**config.mk**
```make
export PLATFORM = asap7
export DESIGN_NAME = comma_aligner_deser
export DESIGN_NICKNAME = d
export VERILOG_FILES = /design/src/rtl/ser_par_pkg.sv /design/src/rtl/comma_offset_finder.sv /design/src/rtl/comma_aligner_deser.sv
export SDC_FILE = /design/constraint.sdc
export NUM_CORES = 1
export LEC_CHECK = 0
export ABC_CLOCK_PERIOD_IN_PS = 860
export BUFFER_PORTS_ARGS = -buffer_cell BUFx2_ASAP7_75t_R
export CORE_UTILIZATION = 42
export CORNER = WC
export DETAILED_ROUTE_END_ITERATION = 16
export PLACE_DENSITY_LB_ADDON = 0.12
export SYNTH_ARGS = -nofsm -noshare
export SYNTH_HDL_FRONTEND = slang
export SYNTH_SLANG_ARGS = --single-unit
```
**constraint.sdc**
```tcl
# times in ps, capacitances in fF
create_clock -name clk_f -period 860 [get_ports clk_f]
set_clock_uncertainty 5 [all_clocks]
set_input_delay 172 -clock clk_f [delete_from_list [all_inputs] [get_ports clk_f]]
set_output_delay 172 -clock clk_f [all_outputs]
set_load 2 [all_outputs]
```
**src/rtl/ser_par_pkg.sv**
```systemverilog
// ---------------------------------------------------------------------------
// ser_par_pkg : shared types and constants for the comma aligner slice. Rev 1.0
// ---------------------------------------------------------------------------
`default_nettype none

package ser_par_pkg;

    typedef enum logic [1:0] {
        HUNT   = 2'd0,
        VERIFY = 2'd1,
        LOCKED = 2'd2
    } state_e;

    localparam logic [7:0] COMMA_DEFAULT = 8'hBC;

    function automatic int off_w(input int w);
        return (w > 1) ? $clog2(w) : 1;
    endfunction

endpackage

`default_nettype wire

```
**src/rtl/comma_offset_finder.sv**
```systemverilog
// ---------------------------------------------------------------------------
// comma_offset_finder : combinational comma search over a 2-word window. Rev 1.0
// ---------------------------------------------------------------------------
`default_nettype none

module comma_offset_finder
    import ser_par_pkg::*;
#(
    parameter int                WORD_W = 8,
    parameter logic [WORD_W-1:0] COMMA  = WORD_W'(COMMA_DEFAULT),
    parameter int                OFF_W  = off_w(WORD_W)
) (
    input  logic [2*WORD_W-1:0] win_i,
    output logic                hit_o,
    output logic [OFF_W-1:0]    off_o,
    output logic [WORD_W-1:0]   hit_vec_o
);

    logic [WORD_W-1:0] w_hit;

    // Offset k starts k bits after the MSB (earliest bit) of the window.
    for (genvar k = 0; k < WORD_W; k++) begin : g_cand
        assign w_hit[k] = (win_i[2*WORD_W-1-k -: WORD_W] == COMMA);
    end

    always_comb begin
        off_o = '0;
        for (int k = WORD_W - 1; k >= 0; k--) begin
            if (w_hit[k]) begin
                off_o = OFF_W'(k);
            end
        end
    end

    assign hit_o     = |w_hit;
    assign hit_vec_o = w_hit;

endmodule

`default_nettype wire

```
**src/rtl/comma_aligner_deser.sv**
```systemverilog
// ---------------------------------------------------------------------------
// comma_aligner_deser : comma hunt/verify/lock word aligner on clk_f. Rev 1.0
// ---------------------------------------------------------------------------
`default_nettype none

module comma_aligner_deser
    import ser_par_pkg::*;
#(
    parameter int                WORD_W   = 8,
    parameter logic [WORD_W-1:0] COMMA    = WORD_W'(COMMA_DEFAULT),
    parameter int                LOCK_CNT = 4,
    parameter int                LOSS_CNT = 3,
    parameter int                CNT_W    = 4
) (
    input  logic                      clk_f,
    input  logic                      reset,
    input  logic [WORD_W-1:0]         raw_in,
    input  logic                      raw_valid,
    input  logic                      realign,
    output logic [WORD_W-1:0]         par_out,
    output logic                      par_valid,
    output logic                      comma_det,
    output logic                      locked,
    output logic [$clog2(WORD_W)-1:0] align_offset
);

    localparam int OFF_W = off_w(WORD_W);

    state_e              state_q, state_d;
    logic [WORD_W-1:0]   prev_q, prev_d;
    logic [OFF_W-1:0]    offset_q, offset_d;
    logic [CNT_W-1:0]    lock_cnt_q, lock_cnt_d;
    logic [CNT_W-1:0]    loss_cnt_q, loss_cnt_d;
    logic [WORD_W-1:0]   par_out_q, par_out_d;
    logic                par_valid_q, par_valid_d;
    logic                comma_det_q, comma_det_d;

    logic [2*WORD_W-1:0] w_win, w_shift;
    logic [WORD_W-1:0]   w_cand, w_hit_vec, w_self;
    logic [OFF_W-1:0]    w_hit_off;
    logic                w_hit, w_own, w_foreign;
    logic [CNT_W-1:0]    w_lock_inc, w_loss_inc;

    assign w_win  = {prev_q, raw_in};
    assign w_shift = w_win << offset_q;
    assign w_cand = w_shift[2*WORD_W-1 -: WORD_W];
    assign w_own  = (w_cand == COMMA);
    assign w_self = WORD_W'(1) << offset_q;
    assign w_foreign = |(w_hit_vec & ~w_self);

    assign w_lock_inc = (lock_cnt_q == '1) ? lock_cnt_q : lock_cnt_q + 1'b1;
    assign w_loss_inc = (loss_cnt_q == '1) ? loss_cnt_q : loss_cnt_q + 1'b1;

    comma_offset_finder #(
        .WORD_W (WORD_W),
        .COMMA  (COMMA),
        .OFF_W  (OFF_W)
    ) u_finder (
        .win_i     (w_win),
        .hit_o     (w_hit),
        .off_o     (w_hit_off),
        .hit_vec_o (w_hit_vec)
    );

    always_ff @(posedge clk_f) begin
        if (!reset) begin
            state_q     <= HUNT;
            prev_q      <= '0;
            offset_q    <= '0;
            lock_cnt_q  <= '0;
            loss_cnt_q  <= '0;
            par_out_q   <= '0;
            par_valid_q <= 1'b0;
            comma_det_q <= 1'b0;
        end else begin
            state_q     <= state_d;
            prev_q      <= prev_d;
            offset_q    <= offset_d;
            lock_cnt_q  <= lock_cnt_d;
            loss_cnt_q  <= loss_cnt_d;
            par_out_q   <= par_out_d;
            par_valid_q <= par_valid_d;
            comma_det_q <= comma_det_d;
        end
    end

    always_comb begin
        state_d     = state_q;
        prev_d      = raw_valid ? raw_in : prev_q;
        offset_d    = offset_q;
        lock_cnt_d  = lock_cnt_q;
        loss_cnt_d  = loss_cnt_q;
        par_out_d   = par_out_q;
        par_valid_d = 1'b0;
        comma_det_d = comma_det_q;

        if (realign) begin
            state_d    = HUNT;
            lock_cnt_d = '0;
            loss_cnt_d = '0;
        end else if (raw_valid) begin
            case (state_q)
                HUNT: begin
                    if (w_hit) begin
                        offset_d   = w_hit_off;
                        lock_cnt_d = CNT_W'(1);
                        loss_cnt_d = '0;
                        state_d    = (LOCK_CNT == 1) ? LOCKED : VERIFY;
                    end
                end
                VERIFY: begin
                    if (w_own) begin
                        lock_cnt_d = w_lock_inc;
                        if (w_lock_inc == CNT_W'(LOCK_CNT)) begin
                            state_d    = LOCKED;
                            loss_cnt_d = '0;
                        end
                    end else begin
                        state_d    = HUNT;
                        lock_cnt_d = '0;
                    end
                end
                LOCKED: begin
                    par_out_d   = w_cand;
                    par_valid_d = 1'b1;
                    comma_det_d = w_own;
                    if (w_own) begin
                        loss_cnt_d = '0;
                    end else if (w_foreign) begin
                        loss_cnt_d = w_loss_inc;
                        // The loss-triggering word is still presented this cycle.
                        if (w_loss_inc == CNT_W'(LOSS_CNT)) begin
                            state_d    = HUNT;
                            lock_cnt_d = '0;
                            loss_cnt_d = '0;
                        end
                    end
                end
                default: begin
                    state_d    = HUNT;
                    lock_cnt_d = '0;
                    loss_cnt_d = '0;
                end
            endcase
        end
    end

    always_comb begin
        par_out      = par_out_q;
        par_valid    = par_valid_q;
        comma_det    = comma_det_q;
        locked       = (state_q == LOCKED);
        align_offset = offset_q;
    end

endmodule

`default_nettype wire

```
==> results of run 1 <==
==> state kept, by name, summed over array words and instances, names as in the netlist <==
register / flops
loss_cnt_q: 4
lock_cnt_q: 4
prev_q: 8
align_offset: 3
par_valid: 1
state_q: 2
par_out: 8
comma_det: 1
==> cell usage after synthesis (2+ instances only) <==
cell	count
AO22x1_ASAP7_75t_R	5
OA22x2_ASAP7_75t_R	2
INVx1_ASAP7_75t_R	35
OA21x2_ASAP7_75t_R	14
DFFHQNx1_ASAP7_75t_R	31
AOI211x1_ASAP7_75t_R	4
OR3x1_ASAP7_75t_R	13
BUFx2_ASAP7_75t_R	21
AND3x1_ASAP7_75t_R	9
INVx3_ASAP7_75t_R	2
INVx2_ASAP7_75t_R	3
AND2x2_ASAP7_75t_R	24
OR2x2_ASAP7_75t_R	7
OR5x1_ASAP7_75t_R	5
OAI21x1_ASAP7_75t_R	5
AO32x1_ASAP7_75t_R	2
BUFx6f_ASAP7_75t_R	4
BUFx12f_ASAP7_75t_R	3
AOI21x1_ASAP7_75t_R	4
OR4x1_ASAP7_75t_R	7
AOI221x1_ASAP7_75t_R	2
NOR2x1_ASAP7_75t_R	13
OA211x2_ASAP7_75t_R	27
AOI22x1_ASAP7_75t_R	4
AND4x1_ASAP7_75t_R	4
AO221x1_ASAP7_75t_R	2
AO21x1_ASAP7_75t_R	20
NAND2x1_ASAP7_75t_R	32
BUFx3_ASAP7_75t_R	2
==> worst max-delay path by stage <==
| stage | from | end | slack (ps) | cells past startpoint |
|---|---|---|---|---|
| 6_report | align_offset[1]$_SDFFE_PN0P_ | loss_cnt_q[3]$_SDFFE_PP0P_ | 209 | 8 |
| 5_1_grt | align_offset[0]$_SDFFE_PN0P_ | loss_cnt_q[3]$_SDFFE_PP0P_ | 182 | 9 |
| 4_1_cts | align_offset[0]$_SDFFE_PN0P_ | loss_cnt_q[3]$_SDFFE_PP0P_ | 210 | 9 |
| 3_5_place_dp | raw_in[7] | lock_cnt_q[2]$_SDFFE_PP0P_ | 209 | 9 |
| 3_3_place_gp | raw_in[7] | lock_cnt_q[2]$_SDFFE_PP0P_ | 209 | 9 |
| 2_1_floorplan | raw_in[7] | state_q[0]$_SDFFE_PP0P_ | 249 | 10 |
==> layout make-up <==
type,count,area (um^2),share of cell area
Sequential cell,31,9.040,0.2326
Clock buffer,8,1.443,0.03713
Multi-Input combinational cell,215,22.66,0.5829
Inverter,40,1.852,0.04764
Timing Repair Buffer,26,1.895,0.04876
Tap cell,68,1.983,0.05101
==> layout by cell type (no fill, tap or decap) <==
cell | netlist | layout
OR5x1_ASAP7_75t_R | 5 | 5
BUFx2_ASAP7_75t_R | 21 | 31
AO221x1_ASAP7_75t_R | 2 | 2
AND4x2_ASAP7_75t_R | 1 | 1
AOI21x1_ASAP7_75t_R | 4 | 4
DFFHQNx1_ASAP7_75t_R | 31 | 31
AO32x1_ASAP7_75t_R | 2 | 2
AND5x1_ASAP7_75t_R | 1 | 1
NAND2x1_ASAP7_75t_R | 32 | 32
OAI22x1_ASAP7_75t_R | 1 | 1
AOI211x1_ASAP7_75t_R | 4 | 4
OAI21x1_ASAP7_75t_R | 5 | 5
AO22x1_ASAP7_75t_R | 5 | 5
NAND3x2_ASAP7_75t_R | 1 | 1
AND2x2_ASAP7_75t_R | 24 | 24
AND5x2_ASAP7_75t_R | 1 | 1
OR2x2_ASAP7_75t_R | 7 | 7
OR4x2_ASAP7_75t_R | 1 | 1
BUFx24_ASAP7_75t_R | 0 | 2
AND4x1_ASAP7_75t_R | 4 | 4
OA221x2_ASAP7_75t_R | 1 | 1
OR4x1_ASAP7_75t_R | 7 | 7
AO21x1_ASAP7_75t_R | 20 | 20
OA21x2_ASAP7_75t_R | 14 | 14
INVx1_ASAP7_75t_R | 35 | 35
OR3x1_ASAP7_75t_R | 13 | 13
INVx2_ASAP7_75t_R | 3 | 3
INVx3_ASAP7_75t_R | 2 | 2
BUFx10_ASAP7_75t_R | 0 | 1
OA22x2_ASAP7_75t_R | 2 | 2
OA211x2_ASAP7_75t_R | 27 | 27
AND3x1_ASAP7_75t_R | 9 | 9
AOI221x1_ASAP7_75t_R | 2 | 2
OR5x2_ASAP7_75t_R | 1 | 1
NOR2x1_ASAP7_75t_R | 13 | 13
NOR3x1_ASAP7_75t_R | 1 | 1
AO31x2_ASAP7_75t_R | 1 | 1
AOI22x1_ASAP7_75t_R | 4 | 4
==> kinds of logic after synthesis <==
family	after synthesis	synth area share
and+or+nand+nor	121	0.3141
AOI/OAI and AO/OA	94	0.3045
DFF	31	0.2468
buffers and inverters	70	0.1346
==> worst reg2reg max path: stages (launching register included) <==
cell and delay, ps:
DFFHQNx1_ASAP7_75t_R 190, NOR2x1_ASAP7_75t_R 86, OA211x2_ASAP7_75t_R 82, AO21x1_ASAP7_75t_R 42, OA221x2_ASAP7_75t_R 68, AND2x2_ASAP7_75t_R 41, AOI22x1_ASAP7_75t_R 49, NOR2x1_ASAP7_75t_R 41
AOI221x1_ASAP7_75t_R 27
==> routing by layer <==
metal / wire length, um / vias up / GRT usage / part of all wire
M1: - / 1108 / - / -
M2: 315 / 1484 / 0.1754 / 0.42
M3: 357 / 111 / 0.1385 / 0.48
M4: 60 / 18 / 0.01863 / 0.080
M5: 15 / 0 / 0.01899 / 0.020
M6: 0 / 0 / 0 / 0
M7: 0 / - / 0 / 0
==> power breakdown <==
group	switching, mW	internal, mW	total [mW]
Clock	0.0135	0.0267	0.0402
Sequential	0.00108	0.0340	0.0351
Combinational	0.00514	0.00455	0.0101
==> stage by stage <==
| stage | cell area, um^2 | std cells | total power, mW |
|---|---|---|---|
| 6_report | 38.87 | 388 | 0.08538 |
| 5_1_grt | 38.87 | 388 | 0.08762 |
| 4_1_cts | 38.87 | 388 | 0.08578 |
| 3_5_place_dp | 37.43 | 380 | 0.04664 |
| 3_3_place_gp | 37.43 | 380 | 0.04664 |
| 2_1_floorplan | 36.63 | 316 | 0.04540 |
==> run metrics, run 1 <==
status=completed; Slew Limit Fails=0; setup slack after layout=between 200 and 250 ps; HPWL after detailed placement=approximately 560 um; most used cell along the critical path=NOR2x1_ASAP7_75t_R; quantity of I/O buffers inserted on ports=25; buffer and inverter count on the worst path=0; post-synthesis average cell area=0.1159 um^2; Inserted Clock Buffers=5; layout cell share with drive strength beyond 1=0.3750; vias in the first global route=2458; minimum setup slack among reg-to-reg paths=209 ps; TritonCTS sink count=31; synthesized instance count=316; number of register bits inferred by synthesis=31; post-synthesis cell type with the largest combined area=DFFHQNx1_ASAP7_75t_R; post-synthesis sequential area ratio=0.2468; last weighted congestion value of the routability-driven placer=around 0.57; Syn Std Cell Area=36.63 um^2; WL per Instance=just under 2 um; CTS root buf=BUFx2_ASAP7_75t_R; Starting Density=0.4295; pin count of the biggest net entering global routing=21; async set or reset register ratio after synthesis=0; first-pass detailed-route iteration total=4; dominant register cell in the synthesized netlist=DFFHQNx1_ASAP7_75t_R; headroom to the max-slew limit=0.2294; post-route antenna net violation count=0; via density per instance=7.013; horizontal extent of the die=11.34 um; delay of the slowest cell on the worst path=190 ps; Leakage Power=503.1 nW; unique cell type count in the Yosys netlist=39; Setup Slack @ Placement=between 200 and 250 ps; highest clock rate=1536 MHz; worst-path cell with the longest stage delay=DFFHQNx1_ASAP7_75t_R; Post-Synthesis Net Count=roughly 330; critical path, cell by cell=NOR2x1 -> OA211x2 -> AO21x1 -> OA221x2 -> AND2x2 -> AOI22x1 -> NOR2x1 -> AOI221x1; hold endpoint=par_out[6]$_SDFFE_PN0P_; top-area cell type share of the netlist area=0.2468; filler cell count=462; top cells by area, synth=DFFHQNx1_ASAP7_75t_R (25%), OA211x2_ASAP7_75t_R (8.6%), NAND2x1_ASAP7_75t_R (7.6%); data required time of the worst path=between 900 and 1000 ps; Rows=34; via count=2721; overflow left after global routing=0; wire length of the first global-routing pass=1.162 mm; CP max FO=19; post-cts sizing count=0; Reg2Reg Depth=8; worst setup path class=reg2reg; final hold vios=0; total number of nets in the final design=331; final core utilization=0.4559; GRT Resource Usage Total=0.07217; end of the worst register-to-register path=loss_cnt_q[3]$_SDFFE_PP0P_; Pwr Density=about 2200 mW/mm^2; Min Hold Slack=94.26 ps; warning count from the yosys run=1; class of the worst hold path=reg2reg; total wirelength of the detailed-routed design=749 um; sum of negative setup slack=0 ps; MaxCap Viol Count=0; CP top delay family=compound AO/OA/AOI/OAI gates; Min-Delay Path Depth=2; CTS clk-pin slew, worst paths=54 ps; share of the clock period used by the worst path=0.7568; setup fix buffers added after clock tree synthesis=0; die span in y=11.34 um; area growth from synthesis to layout=6.131%; Core Footprint=85.26 um^2; DRC violations left=0; clock latency of the later-clocked register in the worst-skew pair=81 ps; maximum count of clock buffers along a single path=2; final-report setup violation count=0; clock period minus worst slack=roughly 650 ps; top-level port count=26; Die Footprint=about 130 um^2; TritonCTS clock tree=built; hold buffer count at CTS=0; violation count after the first detailed-route iteration=just under 90; startpoint of the lowest-slack hold path=par_out[6]$_SDFFE_PN0P_; Max IR drop VDD=0.7884 mV; antenna fix cells=0; critical path startpoint category=flip-flop; Least-Margin Pin Slew=246.6 ps; kind of end point of the critical path=flip-flop; arrival time at the worst endpoint=705 ps; FF-to-FF Start=align_offset[1]$_SDFFE_PN0P_; RSZ-0062 raised after global routing=no; maximum level of the CTS H-tree=2
(Power assumes the default switching activity.)
==> run 2, diff against run 1 <==
--- a/config.mk
+++ b/config.mk
@@ -5,7 +5,8 @@
 export SDC_FILE = /design/constraint.sdc
 export NUM_CORES = 1
 export LEC_CHECK = 0
-export ABC_CLOCK_PERIOD_IN_PS = 860
+export ABC_AREA = 1
+export ABC_CLOCK_PERIOD_IN_PS = 600
 export BUFFER_PORTS_ARGS = -buffer_cell BUFx2_ASAP7_75t_R
 export CORE_UTILIZATION = 42
 export CORNER = WC
==> constraint.sdc (replaced) <==
# times in ps, capacitances in fF
create_clock -name clk_f -period 600 [get_ports clk_f]
set_clock_uncertainty 5 [all_clocks]
set_input_delay 120 -clock clk_f [delete_from_list [all_inputs] [get_ports clk_f]]
set_output_delay 120 -clock clk_f [all_outputs]
set_load 2 [all_outputs]
==> run 2 against run 1 <==
Effect of this change:
- largest cell class unchanged
- global-route usage grew 0.82 points
- count of clock-buffer cells in the layout decreased by 1
- final cell count rose by 56%
- non-clock buffer count is 11 higher
- sequential power is 46% higher
- flip-flop and latch count did not move
- fmax increased by 13%
- via count increased by 46%
- area after synthesis grew 49%
- synthesized cell count grew 60%
- sequential share of layout area decreased by 7.3 points
- utilization is 0.29 points lower
==> run metrics, run 2 <==
GRT Resource Usage Total=0.08034 (+0.008165); status=completed; headroom to the max-slew limit=0.4741 (+0.2447); Least-Margin Pin Slew=168.3 ps (-78.30 ps); worst setup path class=reg2reg; top-area cell type share of the netlist area=0.1660 (-0.08077); M2 layer wirelength in the final routing=504 um (+60%); overflow left after global routing=0 (unchanged); critical path startpoint category=flip-flop; via count=3977 (+46%); CP max FO=17 (-2); DRC violations left=0 (unchanged); RSZ-0062 raised after global routing=no; dominant register cell in the synthesized netlist=DFFHQNx1_ASAP7_75t_R; filler cell count=730 (+58%); warning count from the yosys run=1 (unchanged); synthesized instance count=507 (+60%); post-route antenna net violation count=0 (unchanged); maximum level of the CTS H-tree=2 (unchanged); hold buffer count at CTS=0 (unchanged); end of the worst register-to-register path=loss_cnt_q[2]$_SDFFE_PP0P_; final-report setup violation count=0 (unchanged); Die Footprint=179.2 um^2 (+39%); kind of end point of the critical path=flip-flop; CTS clk-pin slew, worst paths=32 ps (-22 ps); sum of negative setup slack=0 ps (unchanged); die span in y=13.39 um (+18%); clock period minus worst slack=577.4 ps (-73.44 ps); startpoint of the lowest-slack hold path=raw_in[0]; Starting Density=0.4337 (+0.004135); first-pass detailed-route iteration total=3 (-1); hold endpoint=prev_q[0]$_SDFFE_PN0P_; via density per instance=6.584 (-6.1%); Slew Limit Fails=0 (unchanged); wire length on M3=544 um (+52%); Max IR drop VDD=0.8168 mV (+3.6%); HPWL after detailed placement=904.9 um (+60%); MaxCap Viol Count=0 (unchanged); final hold vios=0 (unchanged); wire length of the first global-routing pass=1.829 mm (+57%); post-cts sizing count=0 (unchanged); pin count of the biggest net entering global routing=24 (+14%); area growth from synthesis to layout=4.445%; arrival time at the worst endpoint=630 ps (-75 ps); vias in the first global route=3682 (+50%); setup fix buffers added after clock tree synthesis=0 (unchanged); last weighted congestion value of the routability-driven placer=0.5373 (-6.0%); minimum setup slack among reg-to-reg paths=23 ps (-187 ps); Post-Synthesis Net Count=519 (+58%); data required time of the worst path=652 ps (-262 ps); Commonest cells post-synth=NOR2x1_ASAP7_75t_R (83), NAND2x1_ASAP7_75t_R (81), INVx1_ASAP7_75t_R (66), OAI21x1_ASAP7_75t_R (61), AOI21x1_ASAP7_75t_R (55); Syn Std Cell Area=54.44 um^2 (+49%); share of the clock period used by the worst path=0.9624 (+0.2056); Inserted Clock Buffers=5 (unchanged); highest clock rate=1732 MHz (+13%); most frequent cells in the layout=NOR2x1_ASAP7_75t_R (83), NAND2x1_ASAP7_75t_R (81), INVx1_ASAP7_75t_R (66); FF-to-FF Start=align_offset[0]$_SDFFE_PN0P_; WL per Instance=1.866 um (-3.3%); total wirelength of the detailed-routed design=1.127 mm (+50%); number of register bits inferred by synthesis=31 (unchanged); layout cell share with drive strength beyond 1=0.2318 (-0.1432); antenna fix cells=0 (unchanged); most frequently used cell type in the post-synthesis netlist=NOR2x1_ASAP7_75t_R; top-level port count=26 (unchanged); total length of routed M4 wires=63 um (+5.0%); Core Footprint=125.5 um^2 (+47%); class of the worst hold path=in2reg; Leakage Power=697.8 nW (+39%); most common library cell in the layout ignoring fill and taps=NOR2x1_ASAP7_75t_R; quantity of I/O buffers inserted on ports=25 (unchanged); total number of nets in the final design=533 (+61%); Pwr Density=2007 mW/mm^2 (-8.6%); post-synthesis average cell area=0.1074 um^2 (-7.4%); source of the critical timing path=align_offset[0]$_SDFFE_PN0P_; top cells by area, synth=DFFHQNx1_ASAP7_75t_R (17%), NOR2x1_ASAP7_75t_R (13%), OAI21x1_ASAP7_75t_R (13%); horizontal extent of the die=13.39 um (+18%); unique cell type count in the Yosys netlist=28 (-28%); TritonCTS clock tree=built; maximum count of clock buffers along a single path=2 (unchanged); violation count after the first detailed-route iteration=25 (-71%); post-synthesis sequential area ratio=0.1660 (-0.08077); CTS root buf=BUFx4_ASAP7_75t_R; Rows=41 (+21%); PnR Total Power=114.1 uW (+34%); TritonCTS sink count=31 (unchanged); async set or reset register ratio after synthesis=0 (unchanged); Reg2Reg Depth=12 (+4); clock latency of the later-clocked register in the worst-skew pair=80 ps (about the same); Min-Delay Path Depth=2 (unchanged); post-synthesis cell type with the largest combined area=DFFHQNx1_ASAP7_75t_R
[run 2: cell types whose count changed in the layout (fill, tap and decap cells not counted), moves of 21 or more]
cell                 before  now
NAND2x1_ASAP7_75t_R      32   81
OAI21x1_ASAP7_75t_R       5   61
OA21x2_ASAP7_75t_R       14   35
INVx1_ASAP7_75t_R        35   66
AOI21x1_ASAP7_75t_R       4   55
OA211x2_ASAP7_75t_R      27    1
NOR2x1_ASAP7_75t_R       13   83
[run 2: worst max path at each step]
stage / end / depth (start not counted)
floorplan: loss_cnt_q[3]$_SDFFE_PP0P_ / 12
global placement: loss_cnt_q[3]$_SDFFE_PP0P_ / 13
detailed placement: loss_cnt_q[2]$_SDFFE_PP0P_ / 13
CTS: loss_cnt_q[2]$_SDFFE_PP0P_ / 13
global route: loss_cnt_q[2]$_SDFFE_PP0P_ / 12
finish: loss_cnt_q[2]$_SDFFE_PP0P_ / 12
[run 2: final cells by class]
| class | instances | area [um^2] | area share |
|---|---|---|---|
| clock buffer | 7 | 0.8311 | 0.01462 |
| clock inverter | 1 | 0.07290 | 0.001282 |
| inverter | 74 | 3.412 | 0.06000 |
| multi-input combinational | 372 | 38.21 | 0.6721 |
| sequential | 31 | 9.083 | 0.1597 |
| tap | 82 | 2.391 | 0.04205 |
| timing repair buffer | 37 | 2.858 | 0.05026 |
[run 2: cell families after synthesis]
family                 Yosys count  share of synthesized area
flip-flops                      31                     0.1660
AO/OA/AOI/OAI                  157                     0.3262
AND/OR/NAND/NOR                215                     0.3757
buffers and inverters          104                     0.1320
[run 2: metrics by stage]
stage	util	cells	area, um^2	setup slack, ps	hold slack, ps
final	0.4530	604	56.86	22.56	68.40
after floorplan	-	507	54.44	112.4	94.31
after global placement	0.4458	596	55.96	38.18	98.96
after CTS	0.4530	604	56.86	29.15	65.70
after detailed placement	0.4458	596	55.96	33.08	101.4
after global routing	0.4530	604	56.86	1.384	62.51
[run 2: worst max-delay path: stages (launching register included)]
cell                  delay, ps
DFFHQNx2_ASAP7_75t_R        126
BUFx5_ASAP7_75t_R            72
BUFx3_ASAP7_75t_R            57
AND2x2_ASAP7_75t_R           47
OAI21x1_ASAP7_75t_R          30
AOI21x1_ASAP7_75t_R          25
NOR2x1_ASAP7_75t_R           24
NAND2x1_ASAP7_75t_R          20
NOR2x1_ASAP7_75t_R           25
NAND2x2_ASAP7_75t_R          26
AOI21x1_ASAP7_75t_R          44
NAND2x1_ASAP7_75t_R          25
AOI21x1_ASAP7_75t_R          20
[run 2: where the power goes]
part | leakage (nW) | switching, mW | total, mW | internal (mW)
Clock | 15.4 | 0.0181 | 0.0382 | 0.0201
Combinational | 601 | 0.0154 | 0.0249 | 0.00881
Sequential | 81.7 | 0.00206 | 0.0511 | 0.0489
Total | 698 | 0.0356 | 0.114 | 0.0778
[run 2: per-layer routing]
metal | global-route usage | up-vias | share of wire
M7 | 0 | - | 0
M4 | 0.01694 | 17 | 0.056
M1 | - | 1628 | -
M6 | 0 | 0 | 0
M5 | 0.01234 | 0 | 0.013
M3 | 0.1574 | 122 | 0.48
M2 | 0.2025 | 2210 | 0.45
==> run 3, diff against run 2 <==
--- a/config.mk
+++ b/config.mk
@@ -5,9 +5,9 @@
 export SDC_FILE = /design/constraint.sdc
 export NUM_CORES = 1
 export LEC_CHECK = 0
-export ABC_AREA = 1
 export ABC_CLOCK_PERIOD_IN_PS = 600
 export BUFFER_PORTS_ARGS = -buffer_cell BUFx2_ASAP7_75t_R
+export CAP_MARGIN = 40
 export CORE_UTILIZATION = 42
 export CORNER = WC
 export DETAILED_ROUTE_END_ITERATION = 16
==> run 3 against run 2 <==
Effect of this change:
- routed wire length fell by 34%
- highest routed layer unchanged
- utilization increased by 0.17 points
- clock power shrank 19%
- global-route usage is 0.72 points lower
- count of clock-buffer cells in the layout stayed put
==> run metrics, run 3 (same netlist as run 1, synthesis figures left out) <==
status=completed; overflow left after global routing=0 (unchanged); RSZ-0062 raised after global routing=no; CP max FO=27 (+10); top-level port count=26 (unchanged); arrival time at the worst endpoint=631 ps (+2 ps); WL per Instance=1.878 um (+0.66%); first-pass detailed-route iteration total=3 (unchanged); worst setup path class=reg2reg; violation count after the first detailed-route iteration=80 (+220%); maximum level of the CTS H-tree=2 (unchanged); post-cts sizing count=0 (unchanged); DRC violations left=0 (unchanged); die span in y=11.34 um (-15%); Post-Place Cells=387 (-35%); clock period minus worst slack=577.3 ps (-0.1002 ps); GRT Resource Usage Total=0.07317 (-0.007166); post-layout instance area=38.77 um^2 (-32%); final-report setup violation count=0 (unchanged); critical path startpoint category=flip-flop; Max IR drop VDD=0.6650 mV (-19%); post-route antenna net violation count=0 (unchanged); kind of end point of the critical path=flip-flop; total number of nets in the final design=338 (-37%); Layout Cells excl Fill=394 (-35%); Worst setup endpoint=loss_cnt_q[3]$_SDFFE_PP0P_; Slew Limit Fails=0 (unchanged); setup fix buffers added after clock tree synthesis=0 (unchanged); hold buffer count at CTS=0 (unchanged); pin count of the biggest net entering global routing=28 (+17%); PnR Total Power=95.65 uW (-16%); sum of negative setup slack=0 ps (unchanged); FF-to-FF Start=align_offset[0]$_SDFFE_PN0P_; total placed instance area=38.08 um^2 (-32%); final core utilization=0.4547 (+0.001723); Min-Delay Path Depth=2 (unchanged); Core Footprint=85.26 um^2 (-32%); Inserted Clock Buffers=5 (unchanged); minimum setup slack among reg-to-reg paths=23 ps (about the same); end of the worst register-to-register path=loss_cnt_q[3]$_SDFFE_PP0P_; Rows=34 (-17%); Die Footprint=128.6 um^2 (-28%); maximum count of clock buffers along a single path=2 (unchanged); area growth from synthesis to layout=5.852%; last weighted congestion value of the routability-driven placer=0.5415 (+0.78%); headroom to the max-slew limit=0.6548 (+0.1807); data required time of the worst path=654 ps (+2 ps); wire length of the first global-routing pass=1.199 mm (-34%); CTS root buf=BUFx2_ASAP7_75t_R; filler cell count=485 (-34%); MaxCap Viol Count=0 (unchanged); horizontal extent of the die=11.34 um (-15%); class of the worst hold path=in2reg; via count=2772 (-30%); source of the critical timing path=align_offset[0]$_SDFFE_PN0P_; vias in the first global route=2555 (-31%); TritonCTS sink count=31 (unchanged); Reg2Reg Depth=9 (-3); via density per instance=7.036 (+6.9%); layout cell share with drive strength beyond 1=0.3865 (+0.1547); Starting Density=0.4295 (-0.004135); TritonCTS clock tree=built; total wirelength of the detailed-routed design=740 um (-34%); highest clock rate=1732 MHz (about the same); Least-Margin Pin Slew=110.5 ps (-57.83 ps); antenna fix cells=0 (unchanged); share of the clock period used by the worst path=0.9622 (about the same); CTS clk-pin slew, worst paths=48 ps (+16 ps); most common library cell in the layout ignoring fill and taps=BUFx2_ASAP7_75t_R; quantity of I/O buffers inserted on ports=25 (unchanged); clock latency of the later-clocked register in the worst-skew pair=77 ps (-3 ps); Pwr Density=2467 mW/mm^2 (+23%); most frequent cells in the layout=BUFx2_ASAP7_75t_R (36), INVx1_ASAP7_75t_R (35), NAND2x1_ASAP7_75t_R (32); final hold vios=0 (unchanged); HPWL after detailed placement=575.4 um (-36%); Leakage Power=501.0 nW (-28%)
## run 3: cell types whose count changed in the layout (fill, tap and decap cells not counted), moves of 8 or more
cell	previous run	this run
AOI21x1_ASAP7_75t_R	55	4
AND2x2_ASAP7_75t_R	15	24
OAI21x1_ASAP7_75t_R	61	5
NAND2x2_ASAP7_75t_R	8	0
NAND2x1_ASAP7_75t_R	81	32
AO21x1_ASAP7_75t_R	3	20
OR3x1_ASAP7_75t_R	5	13
INVx1_ASAP7_75t_R	66	35
OA21x2_ASAP7_75t_R	35	14
OA211x2_ASAP7_75t_R	1	27
NOR2x1_ASAP7_75t_R	83	13
## run 3: layout make-up
type,count,area (um^2),area share
multi-input combinational,215,22.66,0.5844
sequential,31,9.040,0.2332
timing repair buffer,33,2.552,0.06581
inverter,40,1.852,0.04776
clock buffer,7,0.6853,0.01768
tap,68,1.983,0.05115
## run 3: per-stage QoR
| step | hold WS, ps | worst slack (ps) |
|---|---|---|
| floorplan | 90.26 | 40.92 |
| global placement | 94.42 | 9.207 |
| detailed placement | 95.16 | 6.271 |
| CTS | 77.32 | 25.89 |
| global route | 73.74 | 3.953 |
| finish | 80.15 | 22.66 |
## run 3: routing by layer
metal  wire [um]  part of all wire  vias to the layer above  GRT usage
M7             0                 0                        -          0
M6             0                 0                        0          0
M5            13             0.018                        0    0.01599
M4            66             0.089                       22    0.02281
M3           350              0.47                      143     0.1398
M2           309              0.42                     1486     0.1778
M1             -                 -                     1121          -
## run 3: how the worst min path moves through the flow
stage	startpoint	end	slack, ps
floorplan	loss_cnt_q[3]$_SDFFE_PP0P_	loss_cnt_q[3]$_SDFFE_PP0P_	90
global placement	par_out[6]$_SDFFE_PN0P_	par_out[6]$_SDFFE_PN0P_	94
detailed placement	par_out[6]$_SDFFE_PN0P_	par_out[6]$_SDFFE_PN0P_	95
CTS	raw_in[0]	prev_q[0]$_SDFFE_PN0P_	77
global route	raw_in[0]	prev_q[0]$_SDFFE_PN0P_	74
finish	raw_in[0]	prev_q[0]$_SDFFE_PN0P_	80
## run 3: critical path, stage by stage, from the launching register on
cell and delay (ps):
DFFHQNx1_ASAP7_75t_R 89, BUFx6f_ASAP7_75t_R 48, INVx3_ASAP7_75t_R 42, AO21x1_ASAP7_75t_R 51, AO22x1_ASAP7_75t_R 48, OA211x2_ASAP7_75t_R 43, AND5x2_ASAP7_75t_R 73, AOI22x1_ASAP7_75t_R 46
OR5x1_ASAP7_75t_R 82, AOI221x1_ASAP7_75t_R 23
## run 3: report_power, final
part	switching, mW	internal (mW)	leakage [nW]	total [mW]
combinational	0.00745	0.00668	410	0.0145
sequential	0.00148	0.0487	80.3	0.0503
clock	0.0164	0.0145	10.8	0.0308
